--- src/rtl/axi_stream_arb_pkg.sv ---
// Shared types and constants for the two-input AXI-Stream round-robin arbiter.
package axi_stream_arb_pkg;

  // Grant register encoding: no owner, or input 0 / input 1 owns the stream.
  typedef enum logic [1:0] {
    IDLE   = 2'd0,
    GRANT0 = 2'd1,
    GRANT1 = 2'd2
  } grant_state_t;

  // Source tag carried alongside every beat through the skid buffer.
  localparam logic SRC_IN0 = 1'b0;
  localparam logic SRC_IN1 = 1'b1;

  // Width needed to count beats inside one burst quantum.
  function automatic int beat_cnt_width(input int burst_len);
    return $clog2(burst_len);
  endfunction

endpackage

--- src/rtl/axis_skid_buffer.sv ---
// Two-entry skid buffer. The head register drives the output directly, so the
// output payload is held stable while the consumer stalls. The full flag is a
// register so upstream ready never sees the downstream ready combinationally.
module axis_skid_buffer #(
  parameter int WIDTH = 33
) (
  input  logic             clk,
  input  logic             rst,
  input  logic             push,
  input  logic [WIDTH-1:0] push_data,
  input  logic             out_ready,
  output logic [WIDTH-1:0] out_data,
  output logic             out_valid,
  output logic             full,
  output logic             empty
);

  logic [WIDTH-1:0] head_p1;
  logic [WIDTH-1:0] tail_p1;
  logic [1:0]       cnt_p1;
  logic [1:0]       cnt_nxt;
  logic             full_p1;
  logic             push_ok;
  logic             pop;

  // A push into a full buffer is ignored; the arbiter never issues one.
  assign push_ok = push && !full_p1;
  assign pop     = (cnt_p1 != 2'd0) && out_ready;

  // Occupancy after this cycle's push/pop pair.
  always_comb begin
    cnt_nxt = cnt_p1;
    case ({push_ok, pop})
      2'b10:   cnt_nxt = cnt_p1 + 2'd1;
      2'b01:   cnt_nxt = cnt_p1 - 2'd1;
      default: cnt_nxt = cnt_p1;
    endcase
  end

  // ---- storage stage: head feeds the output, tail absorbs a stall ----
  // Move data between push input, tail and head and track occupancy.
  always_ff @(posedge clk or posedge rst) begin
    if (rst) begin
      head_p1 <= '0;
      tail_p1 <= '0;
      cnt_p1  <= 2'd0;
      full_p1 <= 1'b0;
    end else begin
      case ({push_ok, pop})
        2'b10: begin
          if (cnt_p1 == 2'd0) head_p1 <= push_data;
          else                tail_p1 <= push_data;
        end
        2'b01: begin
          if (cnt_p1 == 2'd2) head_p1 <= tail_p1;
        end
        2'b11: begin
          if (cnt_p1 == 2'd1) begin
            head_p1 <= push_data;
          end else begin
            head_p1 <= tail_p1;
            tail_p1 <= push_data;
          end
        end
        default: ;
      endcase
      cnt_p1  <= cnt_nxt;
      full_p1 <= (cnt_nxt == 2'd2);
    end
  end

  assign out_data  = head_p1;
  assign out_valid = (cnt_p1 != 2'd0);
  assign full      = full_p1;
  assign empty     = (cnt_p1 == 2'd0);

endmodule

--- src/rtl/axi_stream_rr_arbiter.sv ---
// Two-input AXI-Stream arbiter: in0 (full width) and in1 (narrow, zero-extended)
// share one registered output stream. Grants rotate round-robin with a burst
// quantum so a continuously valid input cannot starve the other.
module axi_stream_rr_arbiter
  import axi_stream_arb_pkg::*;
#(
  parameter int DATA_WIDTH   = 32,
  parameter int NARROW_WIDTH = 16,
  parameter int BURST_LEN    = 4
) (
  input  logic                    ap_clk,
  input  logic                    ap_rst,
  input  logic [DATA_WIDTH-1:0]   s_axis_in0_tdata,
  input  logic                    s_axis_in0_tvalid,
  output logic                    s_axis_in0_tready,
  input  logic [NARROW_WIDTH-1:0] s_axis_in1_tdata,
  input  logic                    s_axis_in1_tvalid,
  output logic                    s_axis_in1_tready,
  output logic [DATA_WIDTH-1:0]   m_axis_out0_tdata,
  output logic                    m_axis_out0_tvalid,
  input  logic                    m_axis_out0_tready,
  output logic                    m_axis_out0_src,
  output logic                    busy
);

  // A quantum of one still needs a one-bit counter to hold the constant 0.
  localparam int CW_RAW = beat_cnt_width(BURST_LEN);
  localparam int CW     = (CW_RAW < 1) ? 1 : CW_RAW;
  localparam logic [CW-1:0] CNT_LAST = CW'(BURST_LEN - 1);

  grant_state_t          state;
  logic                  rr_last;
  logic [CW-1:0]         beat_cnt;
  logic                  skid_full;
  logic                  skid_empty;
  logic                  hs0;
  logic                  hs1;
  logic                  push;
  logic [DATA_WIDTH:0]   push_data;
  logic [DATA_WIDTH:0]   out_data;
  logic [DATA_WIDTH-1:0] in1_ext;

  // Ready depends only on registered state, never on the downstream ready.
  assign s_axis_in0_tready = (state == GRANT0) && !skid_full;
  assign s_axis_in1_tready = (state == GRANT1) && !skid_full;

  assign hs0  = s_axis_in0_tvalid && s_axis_in0_tready;
  assign hs1  = s_axis_in1_tvalid && s_axis_in1_tready;
  assign push = hs0 || hs1;

  // Zero-extend the narrow payload to the output width.
  always_comb begin
    in1_ext                   = '0;
    in1_ext[NARROW_WIDTH-1:0] = s_axis_in1_tdata;
  end

  // Select the accepted beat and tag it with its source.
  always_comb begin
    push_data = {SRC_IN1, in1_ext};
    if (hs0) push_data = {SRC_IN0, s_axis_in0_tdata};
  end

  // ---- grant stage: registered owner, burst counter and round-robin pointer ----
  // Grant FSM: pick an owner from IDLE, rotate on quantum expiry or when the
  // owner goes idle, and never move the grant while the owner holds valid.
  always_ff @(posedge ap_clk or posedge ap_rst) begin
    if (ap_rst) begin
      state    <= IDLE;
      rr_last  <= SRC_IN1;
      beat_cnt <= '0;
    end else begin
      case (state)
        IDLE: begin
          beat_cnt <= '0;
          if (s_axis_in0_tvalid && s_axis_in1_tvalid)
            state <= (rr_last == SRC_IN1) ? GRANT0 : GRANT1;
          else if (s_axis_in0_tvalid)
            state <= GRANT0;
          else if (s_axis_in1_tvalid)
            state <= GRANT1;
        end
        GRANT0: begin
          if (hs0 && (beat_cnt == CNT_LAST)) begin
            beat_cnt <= '0;
            if (s_axis_in1_tvalid) begin
              state   <= GRANT1;
              rr_last <= SRC_IN0;
            end
          end else if (!s_axis_in0_tvalid) begin
            beat_cnt <= '0;
            rr_last  <= SRC_IN0;
            state    <= s_axis_in1_tvalid ? GRANT1 : IDLE;
          end else if (hs0) begin
            beat_cnt <= beat_cnt + CW'(1);
          end
        end
        GRANT1: begin
          if (hs1 && (beat_cnt == CNT_LAST)) begin
            beat_cnt <= '0;
            if (s_axis_in0_tvalid) begin
              state   <= GRANT0;
              rr_last <= SRC_IN1;
            end
          end else if (!s_axis_in1_tvalid) begin
            beat_cnt <= '0;
            rr_last  <= SRC_IN1;
            state    <= s_axis_in0_tvalid ? GRANT0 : IDLE;
          end else if (hs1) begin
            beat_cnt <= beat_cnt + CW'(1);
          end
        end
        default: begin
          state    <= IDLE;
          beat_cnt <= '0;
        end
      endcase
    end
  end

  // ---- output stage: skid buffer head is the registered output ----
  axis_skid_buffer #(
    .WIDTH (DATA_WIDTH + 1)
  ) u_skid (
    .clk       (ap_clk),
    .rst       (ap_rst),
    .push      (push),
    .push_data (push_data),
    .out_ready (m_axis_out0_tready),
    .out_data  (out_data),
    .out_valid (m_axis_out0_tvalid),
    .full      (skid_full),
    .empty     (skid_empty)
  );

  assign m_axis_out0_tdata = out_data[DATA_WIDTH-1:0];
  assign m_axis_out0_src   = out_data[DATA_WIDTH];
  assign busy              = (state != IDLE) || !skid_empty;

endmodule
--- config.mk ---
export PLATFORM = asap7
export DESIGN_NAME = axi_stream_rr_arbiter
export DESIGN_NICKNAME = d
export VERILOG_FILES = /design/src/rtl/axi_stream_arb_pkg.sv /design/src/rtl/axis_skid_buffer.sv /design/src/rtl/axi_stream_rr_arbiter.sv
export SDC_FILE = /design/constraint.sdc
export NUM_CORES = 1
export LEC_CHECK = 0
export BUFFER_PORTS_ARGS = -buffer_cell BUFx2_ASAP7_75t_R
export CORE_ASPECT_RATIO = 0.8
export CORE_UTILIZATION = 51
export CORNER = TC
export DETAILED_ROUTE_END_ITERATION = 16
export PLACE_DENSITY = 0.89
export SLEW_MARGIN = 20
export SYNTH_ARGS = -nofsm -noshare
export SYNTH_HDL_FRONTEND = slang
export SYNTH_SLANG_ARGS = --single-unit
export TNS_END_PERCENT = 30
--- constraint.sdc ---
# times in ps, capacitances in fF
create_clock -name ap_clk -period 293 [get_ports ap_clk]
set_input_delay 29.3 -clock ap_clk [delete_from_list [all_inputs] [get_ports ap_clk]]
set_output_delay 29.3 -clock ap_clk [all_outputs]
set_load 1 [all_outputs]
==> results of run 1 <==
[metrics by stage]
stage	hold WS [ps]	power (uW)	cell area (um2)
after global routing	-0.0906	1410	79.0
after floorplan	30.9	1010	66.3
after CTS	1.00	1360	78.9
final	1.03	1360	79.0
after global placement	55.4	1150	74.7
after detailed placement	55.9	1160	74.7
[area by class of cell]
cell class / instances / area (um2) / area share [%]
Clock buffer: 14 / 1.65 / 2.09
Clock inverter: 1 / 0.0729 / 0.0923
Inverter: 60 / 2.65 / 3.36
Multi-Input combinational cell: 247 / 28.7 / 36.4
Sequential cell: 74 / 28.1 / 35.5
Tap cell: 72 / 2.10 / 2.66
Tie cell: 74 / 3.24 / 4.10
Timing Repair Buffer: 154 / 12.5 / 15.8
[state kept, by name, indices dropped and copies added (netlist names)]
name	cells
beat_cnt	2
u_skid.out_data	33
u_skid.tail_p1	33
rr_last	1
state	2
u_skid.cnt_p1	2
u_skid.full	1
[kinds of logic after synthesis]
| kind of cell | Yosys count |
|---|---|
| compound gates | 171 |
| buf+inv | 95 |
| flops | 74 |
| simple gates | 73 |
| other cells | 1 |
| xor+xnor | 3 |
[worst max-delay path by stage]
stage / cells past startpoint / slack, ps / to / startpoint
floorplan: 8 / 7 / u_skid.tail_p1[11] / u_skid.full
global placement: 6 / 10 / u_skid.out_data[7] / u_skid.full
detailed placement: 6 / 7 / u_skid.out_data[11] / u_skid.full
CTS: 7 / 6 / u_skid.out_data[12] / u_skid.full
global route: 7 / 3 / u_skid.out_data[12] / state[1]
finish: 6 / 9 / u_skid.out_data[12] / u_skid.full
[layout by cell type (no fill, tap or decap), drive strengths merged]
cell	count
DFFASRHQN	74
AND3	18
NAND2	25
INV	61
OA211	2
AO22	34
AO221	1
NOR2	3
AOI21	34
AOI22	1
OR3	6
TIEHI	74
OR2	1
AO21	22
AO32	2
AND2	19
AOI211	18
AND4	1
OAI22	17
OA22	16
OA21	21
XOR2	2
XNOR2	1
AOI221	1
OAI21	2
BUF	168
[tightest hold or removal path: stages]
cell and delay (ps):
BUFx2 15, BUFx2 18, INVx2 39
[metal layers]
metal  GRT usage (%)  vias to the layer above
M3              20.5                      316
M7                 0                        -
M6                 0                        0
M2              20.6                     2597
M5              2.95                        0
M4              2.78                       72
M1                 -                     1782
[what timing repair did]
action                                  4_1_cts  5_1_grt
gates resized for setup                       0        2
endpoints found under the setup margin        0        9
endpoints found under the hold margin        53        1
hold buffers                                 34        1
[power by group through the flow]
stage / Combinational, uW / Sequential [uW] / Clock [uW]
2_1_floorplan: 417 / 593 / 0
3_3_place_gp: 542 / 603 / 0
3_5_place_dp: 553 / 607 / 0
4_1_cts: 562 / 598 / 204
5_1_grt: 591 / 606 / 214
6_report: 561 / 598 / 203
==> impl_results.md, run 1 <==
- Via count: around 4,800
- Adder-Cell Fraction of Synth Area: 0%
- Crit Path Max Fanout: 20
- Max Slew Vio Count: 0
- Critical Path AT: 326 ps
- Simple-gate share of the synthesized area: between 10% and 20%
- Critical path type: reg2reg
- Flop pwr share: roughly 44%
- Unrepaired setup endpoints after global routing: false
- Max incr delay on CP: about 76 ps
- Row count: 36
- Combinational share of power: approximately two fifths
- DR top layer: M5
- Max IR drop VDD: around 4.1 mV
- Final setup margin: about 9.3 ps
- Clk root buf: BUFx4
- Worst-path clk slew: between 20 and 25 ps
- Vias in the first global route: between 4,000 and 5,000
- Lkg Pwr: around 0.054 uW
- Num CTS Buffers: 9
- Crit path required time: between 300 and 400 ps
- Port Buf Inserts: slightly below 90
- Final ANT Viol Nets: 0
- Critical path capture point type: register
- WL final: around 1.3 mm
- Layout Nets: 673
- Final clock skew: about 3.7 ps
- Clock share of power: about 15%
- Top FF cell, synth: DFFASRHQNx1
- Clock Tree Buf Depth: 2
- Number of diodes: 0
- GRT Overall Usage: 9.57%
- Max-Cap Viols: 0
- Cell-internal power: between 900 and 1000 uW
- Die footprint: about 170 um2
- Share of layout cells above drive strength 1: 38.5%
- Die width: 14.4 um
- Critical-path cell list: INVx2, OR3x2, AO32x2, BUFx6f, AO22x1, OAI22x1
- Final Hold Viols: 0
- Worst slack at placement: between 6 and 7 ps
- Post-Layout Cell Count: 696
- Worst Hold Class: in2async
- NetSw: between 400 and 500 uW
- Final Cycle Share: between 90% and 100%
- Placed wire-length estimate: 966 um
- Postcts setup bufs: 0
- Post-Syn Area: around 63 um2
- Startpoint types: register
- YS warnings: 1
- Main combinational cell family by area after synthesis: compound AO/OA/AOI/OAI gates
- Top-area cell type share of the netlist area: between 40% and 50%
- Reg2reg setup slack: 9 ps
- TritonCTS sink count: between 70 and 80
- Worst Path Buf+Inv: 2
- Pre-antenna DRT Iters: 4
- Syn-to-layout area delta: 25.1%
- Util after Layout: 65.7%
- Cell count after placement: 646
- Die height: ~12 um
- Compound-Gate Fraction of Synth Area: about a third
- Sw frac: between 30% and 40%
- Post-synth top cells: DFFASRHQNx1, INVx1, AOI21x1
- Vias per cell: approximately 6.8
- Routed wl M4: 131 um
- Post-synth cell types: 35
- H-tree levels: 3
- Worst R2R Start: u_skid.full
- Number of DRC markers in iteration 0: roughly 150
- CTS tree: built
- Seq cells post-synth: 74
- Synth area leaders: DFFASRHQNx1, AO22x1, AOI21x1
- Global placer's final weighted congestion: 0.538
- Routed wl M3: about 680 um
- Power Density: 17,200 nW/um2
- Outcome: finished, final reports clean
- Crit Reg-Reg Endpoint: u_skid.out_data[12]
- Async set or reset register ratio after synthesis: 100%
- Dominant cell type by area after synthesis: DFFASRHQNx1
- Initial core utilization: 52.5%
- Cells after Synth: 417
- Clock Latency Late Sink: 62 ps
- Max-slew headroom: about three fifths
- Cell with the most instances after synthesis: DFFASRHQNx1
- Fmax achieved: between 3000 and 4000 MHz
- Wirelength per Cell: approximately 1.9 um
- Total global routing overflow: 0
- Register area share after synthesis: between 40% and 50%
- Slew @ Worst Pin: between 100 and 150 ps
- Residual DRC: 0
- Setup TNS: 0 ps
- DRT M2 WL: about 440 um
- First-pass GRT wire length: around 2.2 mm
- Top-Level Pins: 90
- FILL cells: 582
- Xor and xnor area share after synthesis: less than 1%
- Min Tclk post-route: 284 ps
- Synthesized area per cell: approximately 0.15 um2
- Critical path's top delay family: compound AO/OA/AOI/OAI gates
- Reg2reg path depth: 6
- CP max-delay cell: DFFASRHQNx1
- Core Region: ~120 um2
- Total setup violations reported at the end of the flow: 0
- Largest net degree at the start of global routing: 42
(Power assumes the default switching activity.)
==> run 2, diff against run 1 <==
- BUFFER_PORTS_ARGS: -buffer_cell BUFx2_ASAP7_75t_R -> unset
- CORE_UTILIZATION: 51 -> 57
- DONT_BUFFER_PORTS: unset -> 1
==> run 2 against run 1 <==
Final area is 2.6% lower; clock power hardly changed; fmax is 2.7% lower; critical path type unchanged; largest power group unchanged; largest cell class unchanged; sequential power hardly changed; worst setup slack worse by 7.8 ps; hold slack better by 1.4 ps; combinational power is 11% lower; clock-buffer cell count is 2 lower; critical endpoint is now u_skid.out_data[6].
==> impl_results.md, run 2 (synthesis gave the netlist of run 1 again) <==
- Number of DRC markers in iteration 0: 85 (-42%)
- Post-Layout Cell Count: 662 (-4.9%)
- Die width: 13.8 um (-4.7%)
- Critical path's top delay family: compound AO/OA/AOI/OAI gates
- Share of layout cells above drive strength 1: 37.0% (-1.4 points)
- Clock share of power: 15.4% (+0.5 points)
- Num CTS Buffers: 9 (unchanged)
- DRT M2 WL: 454 um (+2.5%)
- Placed wire-length estimate: 914 um (-5.3%)
- Unrepaired setup endpoints after global routing: true
- Crit path required time: 336 ps (about the same)
- Syn-to-layout area delta: 21.9%
- Port Buf Inserts: 0 (-100%)
- TritonCTS sink count: 74 (unchanged)
- FILL cells: 492 (-15%)
- Max Slew Vio Count: 0 (unchanged)
- WL final: 1.37 mm (+4.2%)
- Layout Nets: 643 (-4.5%)
- GRT Overall Usage: 10.7% (+1.1 points)
- Cell count after placement: 552 (-15%)
- Global placer's final weighted congestion: 0.527 (-2.1%)
- Outcome: finished, final reports clean
- Worst Path Buf+Inv: 2 (unchanged)
- Clock Latency Late Sink: 65 ps (+2 ps)
- Max IR drop VDD: 3.97 mV (-3.5%)
- Wirelength per Cell: 2.07 um (+9.5%)
- Total global routing overflow: 0 (unchanged)
- Power Density: 16,900 nW/um2 (-2.0%)
- Row count: 34 (-5.6%)
- Max-Cap Viols: 0 (unchanged)
- Pre-antenna DRT Iters: 3 (-1)
- Routed wl M3: 663 um (-2.1%)
- Worst slack at placement: -6.63 ps (-13.3 ps)
- Final ANT Viol Nets: 0 (unchanged)
- Critical path capture point type: register
- CTS tree: built
- Startpoint types: register
- Vias in the first global route: 4,380 (-5.9%)
- Critical Path AT: 334 ps (+8 ps)
- Slew @ Worst Pin: 139 ps (+9.16 ps)
- Top-Level Pins: 90 (unchanged)
- Final Hold Viols: 0 (unchanged)
- Min Tclk post-route: 292 ps (+7.81 ps)
- Sw frac: 34.9% (+1.3 points)
- DR top layer: M5
- Crit Path Max Fanout: 13 (-35%)
- Clock Tree Buf Depth: 2 (unchanged)
- Cell-internal power: 847 uW (-6.4%)
- Flop pwr share: 46.1% (+2.2 points)
- Number of diodes: 0 (unchanged)
- Final clock skew: 4.60 ps (+0.952 ps)
- Via count: 4,764 (-0.063%)
- Worst Hold Class: in2reg
- Lkg Pwr: 0.0534 uW (-1.6%)
- Worst-path clk slew: 25 ps (about the same)
- Routed wl M4: 187 um (+43%)
- Initial core utilization: 58.7% (+6.2 points)
- Die height: 11.4 um (-4.5%)
- Core Region: 108 um2 (-11%)
- Commonest non-fill, non-tap cell in the layout: BUFx2
- Final setup margin: 1.45 ps (-7.81 ps)
- H-tree levels: 3 (unchanged)
- Vias per cell: 7.20 (+5.1%)
- NetSw: 454 uW (-0.71%)
- Critical-path cell list: BUFx3, NAND2x2, OR3x2, AO32x2, BUFx6f, AO22x2, OAI22x1
- Clk root buf: BUFx4
- Max incr delay on CP: 70 ps (-7 ps)
- Max-slew headroom: 56.5% (-2.9 points)
- CP max-delay cell: DFFASRHQNx1
- Combinational share of power: 38.5% (-2.7 points)
- Final Cycle Share: 99.5% (+2.7 points)
- Largest net degree at the start of global routing: 41 (-2.4%)
- Die footprint: 157 um2 (-9.0%)
- Total Power: 1300 uW (-4.5%)
- Total setup violations reported at the end of the flow: 0 (unchanged)
- Critical path type: reg2reg
- Highest-count cells in the layout ignoring fill and taps: BUFx2, DFFASRHQNx1, TIEHIx1
- Fmax achieved: 3430 MHz (-2.7%)
- Residual DRC: 0 (unchanged)
- First-pass GRT wire length: 2.18 mm (+1.4%)
## run 2: tightest hold or removal path: stages
cell	delay (ps)
BUFx2	15
BUFx2	20
AOI21x1	11
AOI21x1	8
## run 2: what timing repair did
| item | in CTS | in global routing |
|---|---|---|
| endpoints found under the hold margin | 91 | 6 |
| setup buffers | 2 | 3 |
| hold buffers | 83 | 6 |
| pin swaps | 0 | 1 |
| setup endpoints to repair | 31 | 45 |
| resized for setup | 1 | 12 |
| gates cloned | 1 | 0 |
## run 2: metrics by stage
step           util (%)  hold slack, ps  cell area (um2)  TNS, ps
6_report           71.5            2.46             77.0        0
5_1_grt            71.5           0.498             77.0    -43.0
4_1_cts            70.7           0.690             76.0        0
3_5_place_dp       63.2            32.1             68.0     -143
3_3_place_gp       63.2            32.0             68.0    -1.86
2_1_floorplan         -            30.9             66.3        0
## run 2: area by class of cell
cell class	instances	area, um2	area share [%]
Multi-Input combinational cell	247	28.9	37.5
Sequential cell	74	28.1	36.5
Timing Repair Buffer	124	10.5	13.6
Tie cell	74	3.24	4.21
Inverter	60	2.65	3.45
Tap cell	68	1.98	2.58
Clock buffer	12	1.40	1.82
Clock inverter	3	0.262	0.341
## run 2: worst paths after layout
kind                                      start                  to  slack [ps]  cells past startpoint
setup / recovery                    u_skid.full  u_skid.out_data[6]           1                      7
hold / removal             s_axis_in0_tdata[16]  u_skid.tail_p1[16]           2                      4
setup reg to reg                    u_skid.full  u_skid.out_data[6]           1                      7
hold reg to reg              u_skid.out_data[9]  u_skid.out_data[9]          56                      1
max in group asynchronous                ap_rst   u_skid.tail_p1[6]         215                      5
min in group asynchronous                ap_rst             rr_last           5                      4
## run 2: power by group through the flow
stage                     Clock [uW]  Combinational [uW]  Sequential (uW)
after floorplan                    0                 417              593
after global placement             0                 448              604
after detailed placement           0                 460              607
after CTS                        201                 491              597
after global routing             209                 526              607
final                            200                 501              600
## run 2: layer usage
| layer | vias to the layer above | global-route usage (%) |
|---|---|---|
| M3 | 392 | 20.9 |
| M5 | 0 | 3.86 |
| M6 | 0 | 0 |
| M7 | - | 0 |
| M2 | 2582 | 24.2 |
| M4 | 68 | 3.68 |
| M1 | 1722 | - |
